`config.mk`:
```
export PLATFORM = ihp-sg13g2
export DESIGN_NAME = cv32e40p_ft_status_collector
export DESIGN_NICKNAME = d
export VERILOG_FILES = /design/src/rtl/cv32e40p_ft_status_collector.sv
export SDC_FILE = /design/constraint.sdc
export NUM_CORES = 1
export LEC_CHECK = 0
export ABC_AREA = 1
export BUFFER_PORTS_ARGS = -buffer_cell sg13g2_buf_2
export CAP_MARGIN = 20
export CORE_ASPECT_RATIO = 0.6
export CORE_UTILIZATION = 64
export CTS_CLUSTER_SIZE = 6
export DETAILED_ROUTE_END_ITERATION = 12
export PLACE_DENSITY_LB_ADDON = 0.15
export SLEW_MARGIN = 0
export SYNTH_ARGS = -nofsm -noshare
export SYNTH_HDL_FRONTEND = slang
export SYNTH_HIERARCHICAL = 1
export SYNTH_SLANG_ARGS = --single-unit
```
`constraint.sdc`:
```
create_clock -name clk -period 3.3 [get_ports clk]
set_input_delay 0.66 -clock clk [delete_from_list [all_inputs] [get_ports clk]]
set_output_delay 0.66 -clock clk [all_outputs]
set_load 0.02 [all_outputs]
```
`src/rtl/cv32e40p_ft_status_collector.sv`:
```
// Fault-tolerance status collector: per-unit event counters, sticky flags and replica force
// register behind a 1-cycle-latency register port, with a level interrupt.

module cv32e40p_ft_status_unit #(
    parameter int unsigned CNT_W = 16
) (
    input  logic             clk,
    input  logic             rst_n,
    input  logic             det_i,
    input  logic             cor_i,
    input  logic [2:0]       brk_i,
    input  logic             wr_i,
    input  logic [1:0]       sub_i,
    input  logic [6:0]       wdata_i,
    output logic [CNT_W-1:0] det_cnt_o,
    output logic [CNT_W-1:0] cor_cnt_o,
    output logic [2:0]       newbrk_o,
    output logic             uncor_o,
    output logic [2:0]       force_o
);

    logic [CNT_W-1:0] det_cnt_q, det_cnt_d;
    logic [CNT_W-1:0] cor_cnt_q, cor_cnt_d;
    logic [2:0]       newbrk_q, newbrk_d;
    logic [2:0]       brk_prev_q;
    logic             uncor_q, uncor_d;
    logic [2:0]       force_q, force_d;

    // Clear is applied first so an event in the same cycle still lands (result 1).
    function automatic logic [CNT_W-1:0] cnt_next(input logic [CNT_W-1:0] cur,
                                                  input logic clr, input logic inc);
        logic [CNT_W-1:0] base;
        base = clr ? '0 : cur;
        if (inc && (base != '1)) base = base + CNT_W'(1);
        return base;
    endfunction

    always_comb begin
        det_cnt_d = cnt_next(det_cnt_q, wr_i && (sub_i == 2'd0), det_i);
        cor_cnt_d = cnt_next(cor_cnt_q, wr_i && (sub_i == 2'd1), cor_i);
        uncor_d   = (uncor_q & ~(wr_i && (sub_i == 2'd2) && wdata_i[6])) | (det_i & ~cor_i);
        newbrk_d  = (newbrk_q & ~({3{wr_i && (sub_i == 2'd2)}} & wdata_i[5:3]))
                  | (brk_i & ~brk_prev_q);
        force_d   = (wr_i && (sub_i == 2'd3)) ? wdata_i[2:0] : force_q;
    end

    always_ff @(posedge clk or negedge rst_n) begin
        if (!rst_n) begin
            det_cnt_q  <= '0;
            cor_cnt_q  <= '0;
            newbrk_q   <= '0;
            brk_prev_q <= '0;
            uncor_q    <= 1'b0;
            force_q    <= '0;
        end else begin
            det_cnt_q  <= det_cnt_d;
            cor_cnt_q  <= cor_cnt_d;
            newbrk_q   <= newbrk_d;
            brk_prev_q <= brk_i;
            uncor_q    <= uncor_d;
            force_q    <= force_d;
        end
    end

    assign det_cnt_o = det_cnt_q;
    assign cor_cnt_o = cor_cnt_q;
    assign newbrk_o  = newbrk_q;
    assign uncor_o   = uncor_q;
    assign force_o   = force_q;

endmodule

module cv32e40p_ft_status_collector #(
    parameter int unsigned N_UNITS = 4,
    parameter int unsigned CNT_W   = 16,
    localparam int unsigned ADDR_W = $clog2(N_UNITS) + 2
) (
    input  logic                   clk,
    input  logic                   rst_n,
    input  logic [N_UNITS-1:0]     err_detected_i,
    input  logic [N_UNITS-1:0]     err_corrected_i,
    input  logic [3*N_UNITS-1:0]   is_broken_i,
    output logic [3*N_UNITS-1:0]   set_broken_o,
    input  logic                   req_i,
    input  logic                   we_i,
    input  logic [ADDR_W-1:0]      addr_i,
    input  logic [31:0]            wdata_i,
    output logic                   rvalid_o,
    output logic [31:0]            rdata_o,
    output logic                   irq_o
);

    logic [N_UNITS-1:0][CNT_W-1:0] det_cnt, cor_cnt;
    logic [N_UNITS-1:0][2:0]       newbrk, force_bits;
    logic [N_UNITS-1:0]            uncor, unit_flag;
    logic [N_UNITS-1:0]            unit_wr;
    int unsigned                   unit_sel;
    logic [1:0]                    sub;
    logic [31:0]                   rd_mux;
    logic                          rvalid_q, irq_q;
    logic [31:0]                   rdata_q;

    assign unit_sel = 32'(addr_i >> 2);
    assign sub      = addr_i[1:0];

    for (genvar u = 0; u < N_UNITS; u++) begin : g_unit
        assign unit_wr[u]   = req_i & we_i & (unit_sel == u);
        assign unit_flag[u] = uncor[u] | (|newbrk[u]);

        cv32e40p_ft_status_unit #(.CNT_W(CNT_W)) i_unit (
            .clk       (clk),
            .rst_n     (rst_n),
            .det_i     (err_detected_i[u]),
            .cor_i     (err_corrected_i[u]),
            .brk_i     (is_broken_i[3*u +: 3]),
            .wr_i      (unit_wr[u]),
            .sub_i     (sub),
            .wdata_i   (wdata_i[6:0]),
            .det_cnt_o (det_cnt[u]),
            .cor_cnt_o (cor_cnt[u]),
            .newbrk_o  (newbrk[u]),
            .uncor_o   (uncor[u]),
            .force_o   (force_bits[u])
        );

        assign set_broken_o[3*u +: 3] = force_bits[u];
    end

    // Out-of-range units match no iteration and read as zero.
    always_comb begin
        rd_mux = '0;
        for (int unsigned u = 0; u < N_UNITS; u++) begin
            if (unit_sel == u) begin
                case (sub)
                    2'd0:    rd_mux = 32'(det_cnt[u]);
                    2'd1:    rd_mux = 32'(cor_cnt[u]);
                    2'd2:    rd_mux = {25'd0, uncor[u], newbrk[u], is_broken_i[3*u +: 3]};
                    default: rd_mux = {29'd0, force_bits[u]};
                endcase
            end
        end
    end

    always_ff @(posedge clk or negedge rst_n) begin
        if (!rst_n) begin
            rvalid_q <= 1'b0;
            rdata_q  <= '0;
            irq_q    <= 1'b0;
        end else begin
            rvalid_q <= req_i & ~we_i;
            rdata_q  <= (req_i & ~we_i) ? rd_mux : '0;
            irq_q    <= |unit_flag;
        end
    end

    assign rvalid_o = rvalid_q;
    assign rdata_o  = rdata_q;
    assign irq_o    = irq_q;

endmodule

```
==> results.cfg, run 1 <==
[status]
outcome = complete, but fails checks
violations = max-fanout violations

[synth]
synth_seq_cells = 186
synthCells = 1282
ys_types = 32
synthTopCellsByArea = dfrbpq_1 (48%), nand2_1 (12%), nand3_1 (4.9%)
netlist_area_um2 = 18800
synth_seq_area_share_pct = 48.4
yosysTopAreaCell = dfrbpq_1
yosys.area.top_type_share_pct = 48.4
ys_warn_count = 7
synth_area_per_cell_um2 = 14.7

[finish]
area_delta_synth_final_pct = 12.0
layout_commonest_cell = nand2_1
layout-drive-gt1-share_pct = 12.6
n_fill_cell = 1247
final_cell_mix = nand2_1 (305), dfrbpq_1 (186), inv_1 (142)
diodes = 0
nets = 1507

[setup_path]
cpPeakStageDelay_ns = 0.38
critPathMaxFanout = 7
worst_ep_arrival_time_ns = 2.83
cpMostUsedCell = nand3_1
crit_required_ns = 3.56
path_delay_family = simple AND/OR/NAND/NOR gates
crit_path_end_kind = register
crit_chain = buf_2, nor2_1, inv_1, nor2_1, nand3_1, nand3_1, nor2_2, nand3_1, nand4_1, nor3_2, nand3_1, nand2_1, nand2_1
path_class = input pin to register
path_buf_inv = 2
start_kind = input pin
cpMaxStageDelayCell = nand3_1

[grt]
grt_busiest_layer = Metal2
grtUsagemetal2_pct = 27.0
antenna_found_initial = 0
grt_pass1_vias = 9079
grt_max_degree = 17
metal3_usage_pct = 22.8
grt_pass1_wl_um = 62400
grt_use_total_pct = 12.5
grt-ovfl-total = 0
use_metal4_pct = 0.171

[clocking]
clk_latency_ns = 0.37
h-tree-depth = 5
cts_setup_buffers = 0
cts_max_path_buffers = 3
cts_inserted_buffers = 49
cts.clk_slew.worst_paths_ns = 0.03
hold_buffers = 0
cts-root-buf = buf_8
tritoncts = built
clock_sinks = 186
cts-resized-gates = 0

[sta]
drv_fanout = 1
max_freq_ghz = 0.389
finalHoldViolations = 0
period_share_pct = 77.8
worst_pin_slew_ns = 0.370
maxSlewHeadroom_pct = 85.2
finalSetupViolations = 0
maxSlewViolCount = 0
clock_skew_ns = 0.0107
min_period_ns = 2.57
rsz0062_at_grt = false
setup_tns_ns = 0

[drt]
vias_per_cell = 6.31
totalWireLength_um = 40700
drtIter0Drc = 616
dr.pass1.iters = 5
antenna_left = 0
routedWlPerCell_um = 28.0
num_vias = 9149
drcViolationCount = 0

[die]
rows = 34
die_h_um = 168
ioPinCount = 106
die-area_um2 = 43000
start_util_pct = 66.4
die_w_um = 256
num_tap_cells = 0
core_area_um2 = 28400

[place]
hpwl_um = 32300
gp_congestion = 0.529
port_buffers = 64

[run]
drv_cap = 0

[pwr]
vdd_drop_max_mv = 5.89
power_uw = 6920
p_leak_uw = 0.588
power_density_nw_per_um2 = 328

[hold_path]
hold_path.class = register to register
[flip-flops by register name (all words and copies together) (netlist names)]
register / cells
g_unit.i_unit/brk_prev_q: 12
g_unit.i_unit/cor_cnt_o: 64
g_unit.i_unit/det_cnt_o: 64
g_unit.i_unit/force_o: 12
g_unit.i_unit/newbrk_o: 12
g_unit.i_unit/uncor_o: 4
irq_o: 1
rdata_o: 16
rvalid_o: 1
[metal layers]
metal | part of all wire [%] | wire length (um)
Metal5 | 0.59 | 240
Metal4 | 4.2 | 1720
Metal3 | 51 | 20700
Metal2 | 44 | 18100
[cell usage after synthesis (all sizes together)]
master,count
nand4,29
a21oi,29
nor2b,56
nor3,26
and2,4
nand2b,12
inv,146
a22oi,21
o21ai,70
nor4,8
buf,51
nor2,126
nand2,319
dfrbpq,186
xnor2,60
mux2,12
nand3,102
xor2,24
tielo,1
[report_power, final]
part           internal, uW  switching [uW]
clock                  1440             733
sequential             3570             251
combinational           388             535
total                  5400            1520
[final cells by class]
class / count / area, um^2 / share of cell area, %
Clock buffer: 49 / 1500 / 7.13
Clock inverter: 6 / 32.7 / 0.155
Inverter: 146 / 827 / 3.92
Multi-Input combinational cell: 898 / 8290 / 39.3
Sequential cell: 186 / 9110 / 43.2
Tie cell: 16 / 116 / 0.550
Timing Repair Buffer: 150 / 1210 / 5.75
[through the flow]
stage	std cells	util, %	setup WS (ns)	area (um^2)	hold WS, ns
6_report	1451	74.3	0.732	21100	0.259
5_1_grt	1451	74.3	0.609	21100	0.272
4_1_cts	1451	74.3	0.865	21100	0.258
3_5_place_dp	1396	68.9	0.520	19600	0.254
3_3_place_gp	1396	68.9	0.620	19600	0.247
2_1_floorplan	1297	-	1.16	18900	0.244
[final timing paths]
| check | startpoint | end | slack [ns] | cells past startpoint |
|---|---|---|---|---|
| worst max register to register | g_unit[0].i_unit/det_cnt_o[4] | g_unit[0].i_unit/det_cnt_o[7] | 1.88 | 8 |
| worst min-delay path | g_unit[0].i_unit/brk_prev_q[0] | g_unit[0].i_unit/newbrk_o[0] | 0.26 | 1 |
| worst max-delay path | addr_i[2] | g_unit[0].i_unit/det_cnt_o[7] | 0.73 | 13 |
| min in group asynchronous | rst_n | g_unit[0].i_unit/brk_prev_q[2] | 0.69 | 2 |
| max in group asynchronous | rst_n | g_unit[1].i_unit/cor_cnt_o[6] | 1.88 | 5 |
| worst min register to register | g_unit[0].i_unit/brk_prev_q[0] | g_unit[0].i_unit/newbrk_o[0] | 0.26 | 1 |
[cell families after synthesis]
| kind of cell | after synthesis | synth area share [%] |
|---|---|---|
| simple gates | 682 | 30.4 |
| buf+inv | 197 | 7.55 |
| compound gates | 120 | 6.01 |
| flops | 186 | 48.4 |
| mux | 12 | 1.16 |
| xor+xnor | 84 | 6.48 |
| other cells | 1 | 0.0385 |
No activity file was read; power rests on OpenSTA's default activity.
==> run 2: changes to the inputs <==
--- a/config.mk
+++ b/config.mk
@@ -9,7 +9,7 @@
 export BUFFER_PORTS_ARGS = -buffer_cell sg13g2_buf_2
 export CAP_MARGIN = 20
 export CORE_ASPECT_RATIO = 0.6
-export CORE_UTILIZATION = 64
+export CORE_UTILIZATION = 54
 export CTS_CLUSTER_SIZE = 6
 export DETAILED_ROUTE_END_ITERATION = 12
 export PLACE_DENSITY_LB_ADDON = 0.15
==> constraint.sdc (replaced) <==
create_clock -name clk -period 2.3 [get_ports clk]
set_input_delay 0.46 -clock clk [delete_from_list [all_inputs] [get_ports clk]]
set_output_delay 0.46 -clock clk [all_outputs]
set_load 0.02 [all_outputs]
==> results.cfg, run 2 (synthesis gave the netlist of run 1 again) <==
[status]
outcome = complete, but fails checks
violations = max-fanout violations

[finish]
diodes = 0
layout-drive-gt1-share_pct = 13.1
n_fill_cell = 1740
nets = 1546
final_design_area_no_fill_um2 = 21500
final_cell_mix = nand2_1 (305), dfrbpq_1 (186), inv_1 (142)
area_delta_synth_final_pct = 14.0
layout_commonest_cell = nand2_1

[drt]
wl_metal2_um = 18500
routedWlPerCell_um = 28.2
dr_wl_metal4_um = 764
wl_metal3_um = 22700
antenna_left = 0
totalWireLength_um = 42000
num_vias = 8913
drcViolationCount = 0
drtIter0Drc = 443
dr.pass1.iters = 4
vias_per_cell = 5.98

[pwr]
p_leak_uw = 0.877
p_sw_share_pct = 21.8
vdd_drop_max_mv = 15.7
power_frac_clock_pct = 31.6
internal_power_uw = 7770
power_density_nw_per_um2 = 463
switchingPower_uw = 2160
pwr-share-seq_pct = 55.0
power_frac_comb_pct = 13.4

[clocking]
cts_max_path_buffers = 3
cts-resized-gates = 0
cts.clk_slew.worst_paths_ns = 0.03
cts_inserted_buffers = 49
tritoncts = built
clock_sinks = 186
clk_latency_ns = 0.39
hold_buffers = 0
cts-root-buf = buf_8
h-tree-depth = 5
cts_setup_buffers = 0

[sta]
worst_pin_slew_ns = 0.322
maxSlewViolCount = 0
rsz0062_at_grt = false
min_period_ns = 1.99
period_share_pct = 86.5
finalSetupViolations = 0
final.setup.worst_slack_ns = 0.311
drv_fanout = 1
clock_skew_ns = 0.0218
finalHoldViolations = 0
maxSlewHeadroom_pct = 87.1
max_freq_ghz = 0.503
setup_tns_ns = 0

[setup_path]
crit_path_end_kind = register
worst_ep_arrival_time_ns = 2.23
path_delay_family = simple AND/OR/NAND/NOR gates
path_class = input pin to register
cpPeakStageDelay_ns = 0.28
cpMostUsedCell = nor2_1
crit_required_ns = 2.54
path_buf_inv = 3
cpMaxStageDelayCell = nand4_1
start_kind = input pin
crit_chain = buf_2, nand2_1, nor2_1, nand3_1, buf_1, inv_1, nor2_1, nand4_1, nand2b_1, nand4_1, nor2_1, xnor2_1
critPathMaxFanout = 7

[die]
ioPinCount = 106
die-area_um2 = 49600
die_w_um = 276
die_h_um = 180
num_tap_cells = 0
core_area_um2 = 33600
start_util_pct = 56.0
rows = 37

[grt]
grt-ovfl-total = 0
grt_use_total_pct = 11.3
grtUsagemetal2_pct = 23.3
grt_max_degree = 17
grt_busiest_layer = Metal2
metal3_usage_pct = 21.8
use_metal4_pct = 0.0725
antenna_found_initial = 0
grt_pass1_vias = 9233
grt_pass1_wl_um = 63500

[place]
placed_cell_area_um2 = 19900
port_buffers = 64
hpwl_um = 33600
gp_congestion = 0.493
place_ws_ns = 0.0315

[hold_path]
hold_path.class = input pin to register

[run]
drv_cap = 0
## run 2: cell count changes in the layout (fill, tap and decap cells not counted), sizes merged
cell	change
buf	+39
## run 2: worst paths after layout
| path | end | slack, ns | startpoint | depth (start not counted) |
|---|---|---|---|---|
| setup / recovery | g_unit[3].i_unit/cor_cnt_o[13] | 0.31 | we_i | 12 |
| hold / removal | g_unit[0].i_unit/brk_prev_q[1] | 0.18 | is_broken_i[1] | 1 |
| max in group asynchronous | g_unit[2].i_unit/brk_prev_q[2] | 1.29 | rst_n | 4 |
| hold reg to reg | g_unit[1].i_unit/newbrk_o[2] | 0.25 | g_unit[1].i_unit/brk_prev_q[2] | 1 |
| min in group asynchronous | g_unit[1].i_unit/det_cnt_o[3] | 0.50 | rst_n | 2 |
| setup reg to reg | g_unit[3].i_unit/cor_cnt_o[13] | 0.89 | g_unit[3].i_unit/cor_cnt_o[1] | 8 |
## run 2: per-stage QoR
step | std cells | total power [uW] | hold WS (ns) | util, %
detailed placement | 1435 | 6790 | 0.252 | 59.3
global route | 1490 | 10300 | 0.106 | 63.8
global placement | 1435 | 6760 | 0.246 | 59.3
CTS | 1490 | 9910 | 0.162 | 63.8
floorplan | 1297 | 6320 | 0.244 | -
finish | 1490 | 9940 | 0.177 | 63.8
## run 2: area by class of cell
class / instances / area, um^2 / share of cell area [%]
clock inverters: 6 / 32.7 / 0.152
clock buffers: 49 / 1500 / 7.01
multi-input cells: 898 / 8290 / 38.6
flip-flops and latches: 186 / 9110 / 42.4
tie cells: 16 / 116 / 0.541
inverters: 146 / 827 / 3.85
repair buffers: 189 / 1590 / 7.39
## run 2: routing by layer
layer / part of all wire [%] / vias to the layer above
Metal1: - / 4622
Metal2: 44 / 4135
Metal3: 54 / 156
Metal4: 1.8 / 0
Metal5: 0 / -
## run 2: power by group through the flow
stage	sequential (uW)	clock (uW)	combinational, uW
4_1_cts	5470	3130	1310
2_1_floorplan	5390	0	936
6_report	5470	3140	1330
5_1_grt	5520	3290	1460
3_5_place_dp	5500	0	1300
3_3_place_gp	5490	0	1270
==> run 3: changes to the inputs <==
--- a/config.mk
+++ b/config.mk
@@ -9,12 +9,12 @@
 export BUFFER_PORTS_ARGS = -buffer_cell sg13g2_buf_2
 export CAP_MARGIN = 20
 export CORE_ASPECT_RATIO = 0.6
-export CORE_UTILIZATION = 54
+export CORE_MARGIN = 17
+export CORE_UTILIZATION = 53
 export CTS_CLUSTER_SIZE = 6
 export DETAILED_ROUTE_END_ITERATION = 12
 export PLACE_DENSITY_LB_ADDON = 0.15
 export SLEW_MARGIN = 0
 export SYNTH_ARGS = -nofsm -noshare
 export SYNTH_HDL_FRONTEND = slang
-export SYNTH_HIERARCHICAL = 1
 export SYNTH_SLANG_ARGS = --single-unit
==> results.cfg, run 3 <==
[sta]
clock_skew_ns = 0.00497
max_freq_ghz = 0.518
setup_tns_ns = 0
worst_pin_slew_ns = 0.360
min_period_ns = 1.93
period_share_pct = 84.0
finalSetupViolations = 0
finalHoldViolations = 0
drv_fanout = 1
maxSlewHeadroom_pct = 85.7
maxSlewViolCount = 0
rsz0062_at_grt = false

[clocking]
cts_setup_buffers = 0
cts-root-buf = buf_8
cts-resized-gates = 0
tritoncts = built
cts_max_path_buffers = 3
clk_latency_ns = 0.37
hold_buffers = 0
h-tree-depth = 5
cts.clk_slew.worst_paths_ns = 0.03
cts_inserted_buffers = 49
clock_sinks = 186

[drt]
drtIter0Drc = 531
routedWlPerCell_um = 29.6
antenna_left = 0
drcViolationCount = 0
dr.pass1.iters = 5
num_vias = 8384
vias_per_cell = 6.24
totalWireLength_um = 39800

[finish]
nets = 1400
area_delta_synth_final_pct = 14.8
diodes = 0
layout_commonest_cell = nand2_1
layout-drive-gt1-share_pct = 11.8
final_cell_mix = nand2_1 (228), dfrbpq_1 (186), inv_1 (133)

[grt]
grt_busiest_layer = Metal2
grt_use_total_pct = 11.2
grt_max_degree = 17
grt-ovfl-total = 0
metal3_usage_pct = 21.6
grt_pass1_vias = 8696
antenna_found_initial = 0
use_metal4_pct = 0.0278
grtUsagemetal2_pct = 23.3
grt_pass1_wl_um = 60900

[pwr]
power_density_nw_per_um2 = 493
power_uw = 9880
p_leak_uw = 0.849
vdd_drop_max_mv = 19.5

[synth]
netlist_area_um2 = 17500
yosysTopAreaCell = dfrbpq_1
synthCells = 1157
ys_types = 28
synth_seq_cells = 186
synth_seq_area_share_pct = 52.2
synth_area_per_cell_um2 = 15.1
synth-main-ff-cell = dfrbpq_1
yosys.cell_count.top_type = nand2_1
ys_warn_count = 1
yosys.area.top_type_share_pct = 52.2
synth_common_cells = nand2_1 (228), dfrbpq_1 (186), inv_1 (127), nor2_1 (127), a22oi_1 (79)
synthTopCellsByArea = dfrbpq_1 (52%), nand2_1 (9.5%), nor2_1 (5.3%)

[setup_path]
worst_ep_arrival_time_ns = 2.18
critPathMaxFanout = 7
path_class = input pin to register
start_kind = input pin
crit_path_end_kind = register
crit_required_ns = 2.55

[status]
outcome = complete, but fails checks
violations = max-fanout violations

[die]
start_util_pct = 54.9
die_h_um = 175
die_w_um = 268
ioPinCount = 106
core_area_um2 = 31800
rows = 36
die-area_um2 = 46800
num_tap_cells = 0

[place]
gp_congestion = 0.497
port_buffers = 64
hpwl_um = 32000

[run]
drv_cap = 0

[hold_path]
hold_path.class = input pin to register
==> run 3: changes by cell type in the layout (fill, tap and decap cells not counted), moves of 12 or more <==
cell and change:
nand2_1 -77, a22oi_1 +58, nand3_1 -56, nor2_1 +16, buf_1 -14, xnor2_1 -13, mux2_1 -12, nor2b_1 -12
nor3_1 +12, o21ai_1 -12
==> run 3: per-stage QoR <==
step                      util (%)  setup slack (ns)  instances  instance area [um^2]  hold slack, ns
final                         63.0             0.368       1344                 20000           0.197
after floorplan                  -             0.425       1172                 17600           0.238
after detailed placement      58.2            0.0520       1289                 18500           0.245
after global placement        58.2             0.132       1289                 18500           0.241
after CTS                     63.0             0.442       1344                 20000           0.172
after global routing          63.0             0.256       1344                 20000           0.167
==> run 3: layout make-up <==
cell class | count | area [um^2]
timing repair buffer | 168 | 1360
sequential | 186 | 9110
clock buffer | 49 | 1500
clock inverter | 6 | 32.7
multi-input combinational | 785 | 7170
tie | 16 | 116
inverter | 134 | 746
fill | 1645 | 11800
==> run 3: worst paths after layout <==
check | startpoint | to | slack [ns] | cells past startpoint
worst min-delay path | is_broken_i[1] | g_unit[0].i_unit.brk_prev_q[1] | 0.20 | 1
max in group asynchronous | rst_n | g_unit[3].i_unit.det_cnt_o[13] | 1.29 | 4
worst max register to register | g_unit[0].i_unit.cor_cnt_o[4] | g_unit[0].i_unit.cor_cnt_o[8] | 0.73 | 12
worst min register to register | g_unit[2].i_unit.brk_prev_q[2] | g_unit[2].i_unit.newbrk_o[2] | 0.25 | 1
min in group asynchronous | rst_n | g_unit[0].i_unit.cor_cnt_o[7] | 0.49 | 2
worst max-delay path | we_i | g_unit[2].i_unit.det_cnt_o[7] | 0.37 | 16
==> run 3: kinds of logic after synthesis <==
kind of cell	Yosys count	synth area share, %
AND/OR/NAND/NOR	540	25.4
flip-flops	186	52.2
buffers and inverters	185	6.69
XOR/XNOR	69	5.74
other	1	0.0416
AO/OA/AOI/OAI	176	9.95
==> run 3: power by group <==
group          switching, uW  internal (uW)
logic                    740            494
clock network           1040           2070
registers                385           5150
==> run 3: layer usage <==
| metal | wire length, um | share of wire [%] | up-vias |
|---|---|---|---|
| Metal4 | 1130 | 2.8 | 6 |
| Metal5 | 103 | 0.26 | - |
| Metal2 | 17300 | 43 | 3900 |
| Metal1 | - | - | 4275 |
| Metal3 | 21300 | 53 | 203 |
==> run 3: worst max-delay path, cell delays in order <==
cell and delay, ns:
buf_2 0.06, nand2_2 0.15, nor2_2 0.17, nand2_1 0.24
nand2_1 0.13, inv_1 0.07, nand3_1 0.09, nor2_1 0.07
nand3_1 0.07, nand4_1 0.13, buf_2 0.13, nor4_1 0.13
buf_1 0.14, nand2_1 0.06, nand2_1 0.04, nand2_1 0.04
